===== config.mk =====
export PLATFORM = ihp-sg13g2
export DESIGN_NAME = hazard_unit
export DESIGN_NICKNAME = d
export VERILOG_FILES = /design/src/rtl/hazard_unit.sv
export SDC_FILE = /design/constraint.sdc
export NUM_CORES = 1
export LEC_CHECK = 0
export BUFFER_PORTS_ARGS = -buffer_cell sg13g2_buf_2
export CAP_MARGIN = 30
export CELL_PAD_IN_SITES_DETAIL_PLACEMENT = 0
export CELL_PAD_IN_SITES_GLOBAL_PLACEMENT = 1
export CORE_UTILIZATION = 41
export DETAILED_ROUTE_END_ITERATION = 10
export PLACE_DENSITY = 0.85
export RECOVER_POWER = 100
export SLEW_MARGIN = 20
export SYNTH_ARGS = -nofsm -noshare
export SYNTH_HDL_FRONTEND = slang
export SYNTH_SLANG_ARGS = --single-unit

===== constraint.sdc =====
create_clock -name clk -period 1.3 [get_ports clk]
set_input_delay 0.065 -clock clk [delete_from_list [all_inputs] [get_ports clk]]
set_output_delay 0.065 -clock clk [all_outputs]
set_load 0.01 [all_outputs]

===== src/rtl/hazard_unit.sv =====
// Pipeline hazard controller: tracks E/M/W destination tags, drives stall/flush
// controls and execute-stage forwarding selects, and counts stall/redirect cycles.
module hazard_unit #(
  parameter int REG_AW = 5,
  parameter int FWD_EN = 1,
  parameter int CNT_W  = 32
) (
  input  logic              clk,
  input  logic              rst,
  input  logic [REG_AW-1:0] Rs1_D,
  input  logic [REG_AW-1:0] Rs2_D,
  input  logic              Use1_D,
  input  logic              Use2_D,
  input  logic [REG_AW-1:0] Rd_D,
  input  logic              RegWrite_D,
  input  logic              IsLoad_D,
  input  logic              PCSrc_E,
  output logic              Stall_F,
  output logic              Stall_D,
  output logic              Flush_D,
  output logic              Flush_E,
  output logic [1:0]        ForwardA_E,
  output logic [1:0]        ForwardB_E,
  output logic [CNT_W-1:0]  StallCnt,
  output logic [CNT_W-1:0]  FlushCnt
);

  localparam logic [CNT_W-1:0] CNT_MAX = {CNT_W{1'b1}};
  localparam logic [CNT_W-1:0] CNT_ONE = {{(CNT_W-1){1'b0}}, 1'b1};

  logic              e_valid_reg, m_valid_reg, w_valid_reg;
  logic [REG_AW-1:0] e_rd_reg, m_rd_reg, w_rd_reg;
  logic              e_rw_reg, m_rw_reg, w_rw_reg;
  logic              e_ld_reg;
  logic [REG_AW-1:0] e_rs1_reg, e_rs2_reg;
  logic [CNT_W-1:0]  stall_cnt_reg, flush_cnt_reg;

  logic       e_prod, m_prod, w_prod;
  logic       hit_e, hit_m, hazard;
  logic       stall, flush_e;
  logic [1:0] fwd_a, fwd_b;

  always_comb begin
    e_prod = e_valid_reg & e_rw_reg & (e_rd_reg != '0);
    m_prod = m_valid_reg & m_rw_reg & (m_rd_reg != '0);
    w_prod = w_valid_reg & w_rw_reg & (w_rd_reg != '0);

    hit_e = e_prod & ((Use1_D & (Rs1_D == e_rd_reg)) | (Use2_D & (Rs2_D == e_rd_reg)));
    hit_m = m_prod & ((Use1_D & (Rs1_D == m_rd_reg)) | (Use2_D & (Rs2_D == m_rd_reg)));

    // With forwarding only a load in E is too late; without it, E and M both block.
    hazard = (FWD_EN != 0) ? (hit_e & e_ld_reg) : (hit_e | hit_m);

    // A redirect kills the stalled instruction anyway, so it wins over the stall.
    stall   = hazard & ~PCSrc_E;
    flush_e = PCSrc_E | hazard;

    fwd_a = 2'b00;
    fwd_b = 2'b00;
    if (FWD_EN != 0) begin
      if (m_prod && (m_rd_reg == e_rs1_reg))      fwd_a = 2'b10;
      else if (w_prod && (w_rd_reg == e_rs1_reg)) fwd_a = 2'b01;
      if (m_prod && (m_rd_reg == e_rs2_reg))      fwd_b = 2'b10;
      else if (w_prod && (w_rd_reg == e_rs2_reg)) fwd_b = 2'b01;
    end
  end

  // Reset masks every control output, even an in-flight redirect.
  assign Stall_F    = rst & stall;
  assign Stall_D    = rst & stall;
  assign Flush_D    = rst & PCSrc_E;
  assign Flush_E    = rst & flush_e;
  assign ForwardA_E = rst ? fwd_a : 2'b00;
  assign ForwardB_E = rst ? fwd_b : 2'b00;
  assign StallCnt   = stall_cnt_reg;
  assign FlushCnt   = flush_cnt_reg;

  always_ff @(posedge clk or negedge rst) begin
    if (!rst) begin
      e_valid_reg <= 1'b0;
      e_rd_reg    <= '0;
      e_rw_reg    <= 1'b0;
      e_ld_reg    <= 1'b0;
      e_rs1_reg   <= '0;
      e_rs2_reg   <= '0;
      m_valid_reg <= 1'b0;
      m_rd_reg    <= '0;
      m_rw_reg    <= 1'b0;
      w_valid_reg <= 1'b0;
      w_rd_reg    <= '0;
      w_rw_reg    <= 1'b0;
    end else begin
      // Bubbles carry zero sources so they can never select a forward path.
      if (flush_e) begin
        e_valid_reg <= 1'b0;
        e_rd_reg    <= '0;
        e_rw_reg    <= 1'b0;
        e_ld_reg    <= 1'b0;
        e_rs1_reg   <= '0;
        e_rs2_reg   <= '0;
      end else begin
        e_valid_reg <= 1'b1;
        e_rd_reg    <= Rd_D;
        e_rw_reg    <= RegWrite_D;
        e_ld_reg    <= IsLoad_D;
        e_rs1_reg   <= Rs1_D;
        e_rs2_reg   <= Rs2_D;
      end
      m_valid_reg <= e_valid_reg;
      m_rd_reg    <= e_rd_reg;
      m_rw_reg    <= e_rw_reg;
      w_valid_reg <= m_valid_reg;
      w_rd_reg    <= m_rd_reg;
      w_rw_reg    <= m_rw_reg;
    end
  end

  always_ff @(posedge clk or negedge rst) begin
    if (!rst) begin
      stall_cnt_reg <= '0;
      flush_cnt_reg <= '0;
    end else begin
      if (stall && (stall_cnt_reg != CNT_MAX))
        stall_cnt_reg <= stall_cnt_reg + CNT_ONE;
      if (PCSrc_E && (flush_cnt_reg != CNT_MAX))
        flush_cnt_reg <= flush_cnt_reg + CNT_ONE;
    end
  end

endmodule


# Word-level counts from Yosys, hierarchy flattened
# Cells that the tools add are included.
word_totals:
  ff_bits: 96
  input_bits: 22
  output_inout_bits: 72
  word_cells: 62
op_classes:
  add_sub_neg: 2
  eq_ne: 8
  n_mux: 12
  n_bitwise: 17
  reduce_logical: 9
ops:
  columns: ["operator", "n"]
  rows:
  - ["32-bit by 1-bit adder with 32-bit output (second input constant)", 2]
  - ["32-bit != test (second input constant)", 2]
  - ["5-bit == test", 6]
  - ["5-bit two-way mux", 3]
  - ["5-bit nonzero test", 3]
  - ["1-bit bitwise AND", 14]
  - ["2-bit two-way mux", 4]
  - ["1-bit logical AND", 6]
  - ["1-bit two-way mux", 5]
  - ["1-bit bitwise OR", 2]
  - ["1-bit inverter", 1]

# Depth between registers and ports, before layout
# Gate-level depths: netlist of the first run.
logic_depth:
  word_depth: 7
  ltp_mapped: 9
  ltp_nobuf: 6

# Least setup slack after synthesis of the first run
# Ideal clock, no wire load.
synth_path:
  kind: "register to register"
  startpoint: "reg e_rd_reg[1]"
  endpoint: "reg stall_cnt_reg[5] (netlist: StallCnt[5])"
  t_arrival_ps: 1148
  required_ps: 1176
  slack_ps: 28
  path_stages_with_launch: 9
  path_cell_list: "dfrbpq_1 -> xor2_1 -> nor4_1 -> a22oi_1 -> buf_1 -> or2_1 -> buf_2 -> nor4_1 -> xor2_1"
synth_via:
  elab_chain_cells: 7
  elab_cells_between_ends: 11
  cone_classes: "eq/ne (2); bitwise (7); reduce/logical (2)"
synth_lines:
  columns: ["element", "line_no", "text"]
  rows:
  - ["from (decl)", "32", "logic [REG_AW-1:0] e_rd_reg, m_rd_reg, w_rd_reg;"]
  - ["from (signal assigned)", "103", "e_rd_reg <= Rd_D;"]
  - ["5-bit == test", "48", "hit_e = e_prod & ((Use1_D & (Rs1_D == e_rd_reg)) | (Use2_D & (Rs2_D == e_rd_reg)));"]
  - ["1-bit bitwise AND", "48", null]
  - ["1-bit bitwise OR", "48", null]
  - ["1-bit bitwise AND *", "48", null]
  - ["1-bit bitwise AND *", "52", "hazard = (FWD_EN != 0) ? (hit_e & e_ld_reg) : (hit_e | hit_m);"]
  - ["1-bit bitwise AND *", "55", "stall = hazard & ~PCSrc_E;"]
  - ["1-bit logical AND *", "123", "if (stall && (stall_cnt_reg != CNT_MAX))"]
  - ["to (signal assigned)", "124", "stall_cnt_reg <= stall_cnt_reg + CNT_ONE;"]
  - ["to (decl)", "36", "logic [CNT_W-1:0] stall_cnt_reg, flush_cnt_reg;"]
# Mark *: on every way between the ends. The rest lies on a longest branch, timed or not.
# A chain may end at the register's enable or synchronous reset.

# Worst setup path in the final report of the first run
layout_path:
  startpoint: "reg e_rd_reg[0]"
  endpoint: "reg stall_cnt_reg[2] (netlist: StallCnt[2])"
# The elaborated chain is that of the path after synthesis.

==> results by group, run 1 <==
Outcome
  – Status: finished with violations
  – Failing checks: max-fanout violations, negative setup slack

Place
  – PortBufs: 93
  – Placed instance count: approximately 590
  – RePlAce Congestion: between 0.5 and 0.6
  – Dpl hpwl: roughly 13 mm

Finish
  – Area growth, synth to finish: 38.0%
  – Ant. Diodes: 0
  – Non-Filler Instances: approximately 670
  – Fin nets: between 600 and 700
  – Fillers: roughly 970
  – Fraction of layout instances using a drive strength above 1: roughly a fifth
  – Most frequent cells in the layout: buf_1 (178), dfrbpq_1 (85), xnor2_1 (40)
  – Fin util: between 50% and 60%
  – Most common cell after layout, fill and taps aside: buf_1

STA
  – Clock skew: between 0.005 and 0.006 ns
  – Final setup fails: between 50 and 60
  – Fmax: 685 MHz
  – Setup TNS: -4.28 ns
  – Fin worst setup slack: -0.161 ns
  – Slew HR: 90.3%
  – Hold WS: 0.131 ns
  – Final Critical Period: 1.46 ns
  – RSZ-0062 raised after global routing: yes
  – Slew Limit Fails: 0
  – Least-Margin Pin Slew: about 0.24 ns
  – Max-fanout violation count: 1
  – Period Utilization, post-route: 112%
  – Final number of hold-violating endpoints: 0

GRT
  – Largest net degree at the start of global routing: 17
  – Total GRT Usage: under 10%
  – Initial antenna violation count: 0
  – GRT overflow: 0
  – Vias in the first global route: between 3,000 and 4,000
  – First-pass GRT wire length: about 26 mm

Drt
  – Residual DRC: 0
  – WL per Instance: about 26 um
  – Routed vias: between 3,000 and 4,000
  – Routed wire length: ~17 mm
  – DR iter-0 viols: approximately 190
  – Antenna-violating nets left: 0
  – Detailed-route vias per instance: 5.69
  – 1st-pass router iterations: 4

Clock network
  – CTS sink count: 96
  – Clk buf depth: 2
  – Clk pin slew, worst setup/hold paths: roughly 0.030 ns
  – Worst skew pair latency: about 0.29 ns
  – Num CTS Buffers: 17
  – H-tree depth: 4
  – Clock root buffer: buf_8
  – CTS tree: built

Die
  – Row cnt: 36
  – IO Pins: 94
  – Die ar.: between 30,000 and 40,000 um^2
  – Height of the die: 176 um
  – Die W: roughly 180 um
  – Initial Utilization: roughly 43%
  – Core area: roughly 19,000 um^2
  – Number of well taps: 0

Synthesis
  – Post-Synthesis Cells: around 420
  – Avg Cell Area, Syn: a little under 20 um^2
  – Synth top area cells: dfrbpq_1 (58%), xnor2_1 (7.1%), xor2_1 (6.6%)
  – Yosys cell types: 32
  – Yosys Warn Count: 1
  – Synth area leader: dfrbpq_1
  – Sequential element share of the synthesized area: between 50% and 60%
  – Netlist Area Pre-Place: about 8000 um^2
  – Syn_nets: 438
  – Post-synth top area share: 57.9%
  – Dominant synthesized flop cell: dfrbpq_1
  – #FFs+latches synth: 96

Setup path
  – Type of origin of the critical path: flop
  – Crit end category: flop
  – Arrival time worst endpoint: ~1.6 ns
  – CP Data Required Time: approximately 1.5 ns
  – Critical Path Fanout Max: 7
  – Internal reg-to-reg setup slack: -0.16 ns
  – Kind of critical path: flop to flop

Power
  – Clk pwr share: 36.3%
  – Sw Share: 15.8%
  – Net Switching: approximately 1.2 mW
  – Leakage: 574 nW
  – Pwr Density: approximately 660 nW/um^2
  – P_int: 6.23 mW
  – Sequential power share: ~57%
  – Comb pwr share: 6.8%
  – Worst IR Drop VDD: approximately 9600 uV

Worst hold path
  – HP Class: primary input to flop

Run
  – Max-cap violations: 0
## power by group through the flow
stage	Combinational, mW	Clock [mW]	Sequential (mW)
3_3_place_gp	0.450	0	4.24
5_1_grt	0.554	2.83	4.23
4_1_cts	0.514	2.74	4.22
3_5_place_dp	0.470	0	4.25
2_1_floorplan	0.155	0	4.29
6_report	0.501	2.69	4.22
## worst paths after layout
path / from / to / cells after the start
max in group asynchronous: rst / FlushCnt[27]$_DFFE_PN0P_ / 4
hold / removal: PCSrc_E / FlushCnt[1]$_DFFE_PN0P_ / 4
hold reg to reg: e_rw_reg$_DFF_PN0_ / m_rw_reg$_DFF_PN0_ / 0
setup reg to reg: e_rd_reg[0]$_DFF_PN0_ / StallCnt[2]$_DFFE_PN0P_ / 10
min in group asynchronous: rst / StallCnt[24]$_DFFE_PN0P_ / 2
setup / recovery: e_rd_reg[0]$_DFF_PN0_ / StallCnt[2]$_DFFE_PN0P_ / 10
## critical path: stages (launching register included)
cell	delay, ns
dfrbpq_2	0.19
xor2_1	0.11
nor4_2	0.18
a22oi_1	0.12
buf_4	0.11
or2_2	0.13
buf_2	0.08
buf_8	0.09
buf_8	0.08
nor3_2	0.10
xor2_1	0.12
## repair_timing
action                                  in CTS  in global routing
hold buffers                                17                  0
gates resized for setup                     36                 39
endpoints found under the setup margin      58                 79
pin swaps                                   22                 44
setup buffers                               15                 29
endpoints found under the hold margin       17                  0
## synthesized netlist by cell type, types with 7 or more instances
cell / count
and2_1: 27
dfrbpq_1: 96
inv_1: 19
mux2_1: 7
nand2_1: 27
nand3_1: 24
nand4_1: 21
nor2_1: 26
nor3_1: 17
nor4_1: 12
xnor2_1: 40
xor2_1: 37
## stage by stage
step                      total power [mW]  setup WS, ns  instance area, um^2
after floorplan                       4.44        0.0282                 8130
after global routing                  7.61        -0.202                11200
after global placement                4.69       -0.0764                 9630
after CTS                             7.47        -0.115                11000
after detailed placement              4.72        -0.164                 9630
final                                 7.40        -0.161                11200
## final cells by class
type | instances | area (um^2) | area share (%)
clock buffer | 17 | 749 | 6.68
timing repair buffer | 247 | 2210 | 19.7
sequential | 96 | 4720 | 42.1
inverter | 19 | 103 | 0.922
multi-input combinational | 289 | 3430 | 30.6
## logic make-up after synthesis
logic type	Yosys count	synth area share (%)
xor gates and xnor gates	77	13.8
and+or+nand+nor	191	22.4
AOI/OAI and AO/OA	14	1.67
muxes	7	1.56
DFF	96	57.9
buffers and inverters	31	2.75
## per-layer routing
layer | track usage, % | wire length (um)
Metal2 | 20.2 | 10300
Metal4 | 0.0877 | 270
Metal5 | 0 | 9
Metal3 | 10.6 | 6840
Power figures use the tool's default switching activity.
==> run 2, diff against run 1 <==
ABC_AREA = 1   (was not set)
CORE_UTILIZATION = 40   (was 41)
==> run 2 against run 1 <==
The run still ends with max-fanout violations, negative setup slack unresolved. First-iteration DRC count rose by 68%. Combinational power increased by 28%. Synthesized cell count rose by 32%. Critical path type unchanged. Largest cell class unchanged. Largest power group unchanged. Highest routed layer is now Metal4.
==> results by group, run 2 <==
Outcome
  – Status: finished with violations (unchanged)
  – Failing checks: max-fanout violations, negative setup slack (unchanged)

GRT
  – Largest net degree at the start of global routing: 17 (unchanged)
  – First-pass GRT wire length: 33.1 mm (was 26.2 mm)
  – Total GRT Usage: 8.52% (was 7.46%)
  – Vias in the first global route: 5,052 (was 3,863)
  – Initial antenna violation count: 0 (unchanged)
  – GRT overflow: 0 (unchanged)

Worst hold path
  – Hold Path Sink: e_rs2_reg[3]$_DFF_PN0_ (was FlushCnt[1]$_DFFE_PN0P_)
  – HP Class: primary input to flop (unchanged)
  – Hold depth: 4 (unchanged)
  – Worst Hold Launch: Rs2_D[3] (was PCSrc_E)

STA
  – Max-fanout violation count: 1 (unchanged)
  – Fmax: 415 MHz (was 685 MHz)
  – Setup TNS: -66.01 ns (was -4.28 ns)
  – Fin worst setup slack: -1.11 ns (was -0.161 ns)
  – Final Critical Period: 2.41 ns (was 1.46 ns)
  – Slew Limit Fails: 0 (unchanged)
  – Hold WS: 0.0193 ns (was 0.131 ns)
  – Period Utilization, post-route: 185% (was 112%)
  – Slew HR: 89.9% (was 90.3%)
  – Final number of hold-violating endpoints: 0 (unchanged)
  – Clock skew: 0.00426 ns (was 0.00563 ns)
  – Least-Margin Pin Slew: 0.252 ns (was 0.243 ns)
  – Final setup fails: 68 (was 57)
  – RSZ-0062 raised after global routing: yes (unchanged)

Die
  – Die W: 184 um (was 176 um)
  – Height of the die: 184 um (was 176 um)
  – Number of well taps: 0 (unchanged)
  – Row cnt: 38 (was 36)
  – Initial Utilization: 41.5% (was 42.6%)
  – IO Pins: 94 (unchanged)
  – Core area: 21,300 um^2 (was 19,100 um^2)
  – Die ar.: 33,700 um^2 (was 30,900 um^2)

Synthesis
  – Mux cell area share after synthesis: 0% (was 1.56%)
  – Largest family of logic cells by synthesized area: simple AND/OR/NAND/NOR gates (unchanged)
  – Syn_nets: 573 (was 438)
  – Yosys Warn Count: 1 (unchanged)
  – Synth area leader: dfrbpq_1 (unchanged)
  – Synth top area cells: dfrbpq_1 (53%), nand2_1 (9.0%), nand3_1 (5.1%) (was dfrbpq_1 (58%), xnor2_1 (7.1%), xor2_1 (6.6%))
  – Complex-gate fraction of the synthesized area: 3.82% (was 1.67%)
  – #FFs+latches synth: 96 (unchanged)
  – Avg Cell Area, Syn: 16.0 um^2 (was 19.5 um^2)
  – Post-Synthesis Cells: 551 (was 416)
  – Sequential element share of the synthesized area: 53.2% (was 57.9%)
  – Simple-gate area share of the yosys netlist: 27.2% (was 22.4%)
  – Netlist Area Pre-Place: 8830 um^2 (was 8130 um^2)
  – Post-synth top area share: 53.2% (was 57.9%)
  – Yosys cell types: 30 (was 32)
  – Xor/xnor share of the synthesized area: 9.70% (was 13.8%)
  – Top-count cell post-synth: nand2_1 (was dfrbpq_1)
  – Dominant synthesized flop cell: dfrbpq_1 (unchanged)
  – Post-synth top cells: nand2_1 (109), dfrbpq_1 (96), inv_1 (56), nand3_1 (50), nor2_1 (39) (was dfrbpq_1 (96), xnor2_1 (40), xor2_1 (37), and2_1 (27), nand2_1 (27))

Place
  – PortBufs: 93 (unchanged)
  – Dpl hpwl: 15.0 mm (was 12.6 mm)
  – Pre-CTS WS: -1.04 ns (was -0.164 ns)
  – DP Area: 11,000 um^2 (was 9630 um^2)
  – RePlAce Congestion: 0.522 (was 0.544)
  – Placed instance count: 803 (was 591)

Drt
  – Metal3 Routed Length: 8.36 mm (was 6.84 mm)
  – 1st-pass router iterations: 4 (unchanged)
  – Routed vias: 5,009 (was 3,804)
  – Detailed-route vias per instance: 5.35 (was 5.69)
  – DR top layer: Metal4 (was Metal5)
  – WL Metal2: 12.4 mm (was 10.3 mm)
  – Routed wire length: 21.5 mm (was 17.4 mm)
  – Antenna-violating nets left: 0 (unchanged)
  – WL per Instance: 23.0 um (was 26.0 um)
  – Residual DRC: 0 (unchanged)
  – Metal4 WL: 752 um (was 270 um)
  – DR iter-0 viols: 314 (was 187)

Clock network
  – Clock root buffer: buf_8 (unchanged)
  – Clk pin slew, worst setup/hold paths: 0.03 ns (about the same)
  – H-tree depth: 4 (unchanged)
  – Worst skew pair latency: 0.30 ns (was 0.29 ns)
  – Clk buf depth: 2 (unchanged)
  – CTS sink count: 96 (unchanged)
  – Num CTS Buffers: 17 (unchanged)
  – CTS tree: built (unchanged)

Setup path
  – Worst R2R Path Depth: 27 (was 10)
  – Critical Path Fanout Max: 2 (was 7)
  – Type of origin of the critical path: flop (unchanged)
  – Arrival time worst endpoint: 2.58 ns (was 1.62 ns)
  – Crit end category: flop (unchanged)
  – Kind of critical path: flop to flop (unchanged)
  – CP max stage delay: 0.19 ns (about the same)
  – Internal reg-to-reg setup slack: -1.11 ns (was -0.16 ns)
  – CP Data Required Time: 1.47 ns (was 1.46 ns)
  – Crit-path most repeated cell: buf_1
  – Worst r2r src: FlushCnt[2]$_DFFE_PN0P_ (was e_rd_reg[0]$_DFF_PN0_)
  – Critical R2R Capture: FlushCnt[10]$_DFFE_PN0P_ (was StallCnt[2]$_DFFE_PN0P_)
  – Slowest cell on the critical path: dfrbpq_1 (was dfrbpq_2)

Power
  – PnR Total Power: 7.77 mW (was 7.40 mW)
  – Net Switching: 1.33 mW (was 1.17 mW)
  – Sequential power share: 54.6% (was 56.9%)
  – Worst IR Drop VDD: 16,000 uV (was 9580 uV)
  – Comb pwr share: 8.3% (was 6.8%)
  – Clk pwr share: 37.2% (was 36.3%)
  – P_int: 6.43 mW (was 6.23 mW)
  – Sw Share: 17.1% (was 15.8%)
  – Leakage: 597 nW (was 574 nW)
  – Pwr Density: 587 nW/um^2 (was 660 nW/um^2)

Finish
  – Non-Filler Instances: 937 (was 668)
  – Most common cell after layout, fill and taps aside: buf_1 (unchanged)
  – Fraction of layout instances using a drive strength above 1: 23.5% (was 18.9%)
  – Ant. Diodes: 0 (unchanged)
  – Fin nets: 946 (was 692)
  – Design area: 13,200 um^2 (was 11,200 um^2)
  – Area growth, synth to finish: 49.7% (was 38.0%)
  – Fin util: 62.1% (was 58.8%)
  – Most frequent cells in the layout: buf_1 (305), dfrbpq_1 (90), nand2_2 (72) (was buf_1 (178), dfrbpq_1 (85), xnor2_1 (40))

Run
  – Max-cap violations: 0 (unchanged)
run 2: changes by cell type after synthesis, moves of 8 or more:
cell / previous run / this run
o21ai_1: 5 / 18
nand2_1: 27 / 109
nand4_1: 21 / 13
buf_1: 5 / 14
inv_1: 19 / 56
nor2_1: 26 / 39
nor2b_1: 4 / 18
xor2_1: 37 / 28
and2_1: 27 / 3
nand3_1: 24 / 50
xnor2_1: 40 / 31
run 2: what timing repair did:
action / in CTS / in global routing
hold endpoints to repair: 12 / 2
resized for setup: 75 / 56
endpoints found under the setup margin: 76 / 88
setup buffers: 87 / 15
hold buffers: 12 / 2
pin swaps: 25 / 31
run 2: metal layers:
layer	global-route usage (%)	vias to the layer above
Metal4	0.452	0
Metal3	12.1	141
Metal2	22.7	2256
Metal5	0	-
Metal1	-	2612
run 2: layout make-up:
| class | count | area [um^2] |
|---|---|---|
| Timing Repair Buffer | 375 | 3290 |
| Multi-Input combinational cell | 377 | 4030 |
| Clock buffer | 32 | 858 |
| Inverter | 57 | 334 |
| Sequential cell | 96 | 4710 |
| Fill cell | 1107 | 8080 |
run 2: kinds of logic (layout without fill, tap and decap cells):
group / Yosys count / count (layout)
xor+xnor: 59 / 59
compound gates: 35 / 35
buf+inv: 78 / 464
flops: 96 / 96
simple gates: 283 / 283
run 2: worst max-delay path, delay by kind of cell, from the launching register on:
family / cells / cell delay, ns
flip-flops: 1 / 0.19
buffers and inverters: 18 / 1.25
XOR/XNOR: 1 / 0.10
AND/OR/NAND/NOR: 8 / 0.75
run 2: how the worst max path moves through the flow:
stage / start / end / slack, ns / depth (start not counted)
after floorplan: FlushCnt[0]$_DFFE_PN0P_ / FlushCnt[13]$_DFFE_PN0P_ / -0.99 / 22
after global placement: StallCnt[1]$_DFFE_PN0P_ / StallCnt[21]$_DFFE_PN0P_ / -1.04 / 18
after detailed placement: StallCnt[3]$_DFFE_PN0P_ / StallCnt[19]$_DFFE_PN0P_ / -1.04 / 18
after CTS: StallCnt[0]$_DFFE_PN0P_ / StallCnt[10]$_DFFE_PN0P_ / -1.00 / 18
after global routing: FlushCnt[2]$_DFFE_PN0P_ / FlushCnt[15]$_DFFE_PN0P_ / -1.30 / 21
final: FlushCnt[2]$_DFFE_PN0P_ / FlushCnt[10]$_DFFE_PN0P_ / -1.11 / 27
run 2: power by group through the flow:
| stage | combinational [mW] | clock, mW | sequential [mW] |
|---|---|---|---|
| after global routing | 0.707 | 3.05 | 4.25 |
| after global placement | 0.522 | 0 | 4.26 |
| after CTS | 0.606 | 2.93 | 4.23 |
| after detailed placement | 0.547 | 0 | 4.26 |
| after floorplan | 0.202 | 0 | 4.30 |
| final | 0.641 | 2.89 | 4.24 |
==> run 3, diff against run 2 <==
CELL_PAD_IN_SITES_DETAIL_PLACEMENT = not set   (was 0)
CELL_PAD_IN_SITES_GLOBAL_PLACEMENT = not set   (was 1)
CORE_UTILIZATION = 51   (was 40)
==> run 3 against run 2 <==
The flow still finishes with violations (max-fanout violations, negative setup slack). First-iteration DRC count rose by 69%. Via count rose by 20%. Hold slack improved by 0.19 ns. Sequential power barely moved. Worst setup slack got worse by 0.30 ns. Die area fell by 18%. Sequential share of layout area fell by 1.2 points. Combinational power rose by 9.8%. Core utilization rose by 19 points. Clock skew rose by 0.0016 ns. Critical path depth fell by 4. Non-clock buffer count rose by 61. Largest cell class unchanged.
==> results by group, run 3 (synthesis results as in run 2) <==
Outcome
  – Status: finished with violations (unchanged)
  – Failing checks: max-fanout violations, negative setup slack (unchanged)

Place
  – DP Area: 11,100 um^2 (was 11,000 um^2)
  – Dpl hpwl: 14.8 mm (was 15.0 mm)
  – RePlAce Congestion: 0.536 (was 0.522)
  – PortBufs: 93 (unchanged)

Clock network
  – Clk pin slew, worst setup/hold paths: 0.04 ns (was 0.03 ns)
  – Worst skew pair latency: 0.34 ns (was 0.30 ns)
  – CTS sink count: 96 (unchanged)
  – Clock root buffer: buf_4 (was buf_8)
  – CTS tree: built (unchanged)
  – Clk buf depth: 2 (unchanged)
  – Num CTS Buffers: 17 (unchanged)
  – H-tree depth: 4 (unchanged)

Drt
  – WL per Instance: 26.6 um (was 23.0 um)
  – Antenna-violating nets left: 0 (unchanged)
  – 1st-pass router iterations: 5 (was 4)
  – Routed wire length: 26.5 mm (was 21.5 mm)
  – DR iter-0 viols: 530 (was 314)
  – Detailed-route vias per instance: 6.05 (was 5.35)
  – Routed vias: 6,033 (was 5,009)
  – Residual DRC: 0 (unchanged)

Setup path
  – Critical Path Fanout Max: 8 (was 2)
  – CP Data Required Time: 1.51 ns (was 1.47 ns)
  – Kind of critical path: flop to flop (unchanged)
  – Crit end category: flop (unchanged)
  – Type of origin of the critical path: flop (unchanged)
  – Arrival time worst endpoint: 2.92 ns (was 2.58 ns)

Power
  – Sequential power share: 62.2% (was 54.6%)
  – Clk pwr share: 27.4% (was 37.2%)
  – Worst IR Drop VDD: 6650 uV (was 16,000 uV)
  – Comb pwr share: 10.4% (was 8.3%)
  – Leakage: 326 nW (was 597 nW)
  – P_int: 5.58 mW (was 6.43 mW)
  – Net Switching: 1.21 mW (was 1.33 mW)
  – Pwr Density: 496 nW/um^2 (was 587 nW/um^2)
  – Sw Share: 17.9% (was 17.1%)
  – PnR Total Power: 6.79 mW (was 7.77 mW)

Worst hold path
  – HP Class: flop to flop (was primary input to flop)

Die
  – Die ar.: 27,800 um^2 (was 33,700 um^2)
  – IO Pins: 94 (unchanged)
  – Initial Utilization: 52.4% (was 41.5%)
  – Row cnt: 34 (was 38)
  – Number of well taps: 0 (unchanged)
  – Core area: 16,800 um^2 (was 21,300 um^2)
  – Die W: 167 um (was 184 um)
  – Height of the die: 167 um (was 184 um)

STA
  – Final number of hold-violating endpoints: 0 (unchanged)
  – Clock skew: 0.00587 ns (was 0.00426 ns)
  – Setup TNS: -84.47 ns (was -66.01 ns)
  – Slew Limit Fails: 0 (unchanged)
  – Max-fanout violation count: 1 (unchanged)
  – Fmax: 370 MHz (was 415 MHz)
  – Period Utilization, post-route: 208% (was 185%)
  – Final setup fails: 70 (was 68)
  – RSZ-0062 raised after global routing: yes (unchanged)
  – Final Critical Period: 2.71 ns (was 2.41 ns)
  – Hold WS: 0.208 ns (was 0.0193 ns)
  – Slew HR: 89.1% (was 89.9%)
  – Fin worst setup slack: -1.41 ns (was -1.11 ns)
  – Least-Margin Pin Slew: 0.274 ns (was 0.252 ns)

GRT
  – First-pass GRT wire length: 39.7 mm (was 33.1 mm)
  – Initial antenna violation count: 0 (unchanged)
  – GRT overflow: 0 (unchanged)
  – Largest net degree at the start of global routing: 17 (unchanged)
  – Total GRT Usage: 12.4% (was 8.52%)
  – Vias in the first global route: 5,711 (was 5,052)

Finish
  – Most common cell after layout, fill and taps aside: buf_1 (unchanged)
  – Ant. Diodes: 0 (unchanged)
  – Fin util: 81.3% (was 62.1%)
  – Fin nets: 1,007 (was 946)
  – Fillers: 568 (was 1,107)
  – Design area: 13,700 um^2 (was 13,200 um^2)
  – Fraction of layout instances using a drive strength above 1: 28.8% (was 23.5%)
  – Area growth, synth to finish: 55.1% (was 49.7%)
  – Most frequent cells in the layout: buf_1 (280), buf_2 (119), dfrbpq_1 (85) (was buf_1 (305), dfrbpq_1 (90), nand2_2 (72))

Run
  – Max-cap violations: 0 (unchanged)
## run 3: cell types whose count changed in the layout (fill, tap and decap cells not counted), sizes merged
cell / change
buf: +56
dlygate4sd3: +5
## run 3: worst paths after layout
kind                                    startpoint                       end  slack [ns]  cells past startpoint
max                        FlushCnt[2]$_DFFE_PN0P_  FlushCnt[16]$_DFFE_PN0P_       -1.41                     23
min                          m_valid_reg$_DFF_PN0_     w_valid_reg$_DFF_PN0_        0.21                      0
max reg2reg                FlushCnt[2]$_DFFE_PN0P_  FlushCnt[16]$_DFFE_PN0P_       -1.41                     23
min reg2reg                  m_valid_reg$_DFF_PN0_     w_valid_reg$_DFF_PN0_        0.21                      0
max in group asynchronous                      rst  FlushCnt[31]$_DFFE_PN0P_        0.27                      5
min in group asynchronous                      rst   FlushCnt[3]$_DFFE_PN0P_        0.43                      2
## run 3: area by class of cell
cell class	count	area, um^2	area share, %
flip-flops and latches	96	4720	34.5
repair buffers	436	4150	30.3
multi-input cells	377	3990	29.1
clock buffers	32	501	3.66
inverters	57	334	2.44
## run 3: critical path, cell delays in order (launching register included)
cell and delay, ns:
dfrbpq_2 0.19, nand3_1 0.10, nor2_2 0.08, nand3_1 0.12
nor2_2 0.10, nand2_2 0.07, nor2_2 0.07, buf_2 0.09
nand2_2 0.06, nor2_2 0.08, nand3_1 0.17, nor2_2 0.11
nand3_1 0.13, nor2b_2 0.08, nand2_2 0.07, nor3_2 0.13
nand4_1 0.21, nor3_2 0.17, nand2_2 0.10, nand2_2 0.10
buf_8 0.12, buf_16 0.08, buf_8 0.06, o21ai_1 0.07
## run 3: timing repair
| action | 4_1_cts | 5_1_grt |
|---|---|---|
| gates resized for setup | 83 | 53 |
| setup endpoints to repair | 72 | 88 |
| endpoints found under the hold margin | 20 | 0 |
| setup buffers | 150 | 28 |
| hold buffers | 19 | 0 |
| pin swaps | 44 | 40 |
## run 3: per-stage QoR
stage | setup WS [ns] | cells
final | -1.41 | 998
after CTS | -1.09 | 989
after global placement | -0.973 | 806
after floorplan | -0.992 | 551
after detailed placement | -1.11 | 806
after global routing | -1.57 | 998
## run 3: power by group through the flow
stage | sequential, mW | clock, mW | combinational [mW]
floorplan | 4.30 | 0 | 0.202
global placement | 4.25 | 0 | 0.510
detailed placement | 4.26 | 0 | 0.533
CTS | 4.22 | 1.84 | 0.632
global route | 4.23 | 2.00 | 0.769
finish | 4.23 | 1.86 | 0.704
## run 3: metal layers
layer	GRT usage (%)	wire length [um]
Metal2	35.8	14000
Metal3	15.2	9110
Metal4	1.51	3290
Metal5	0	97
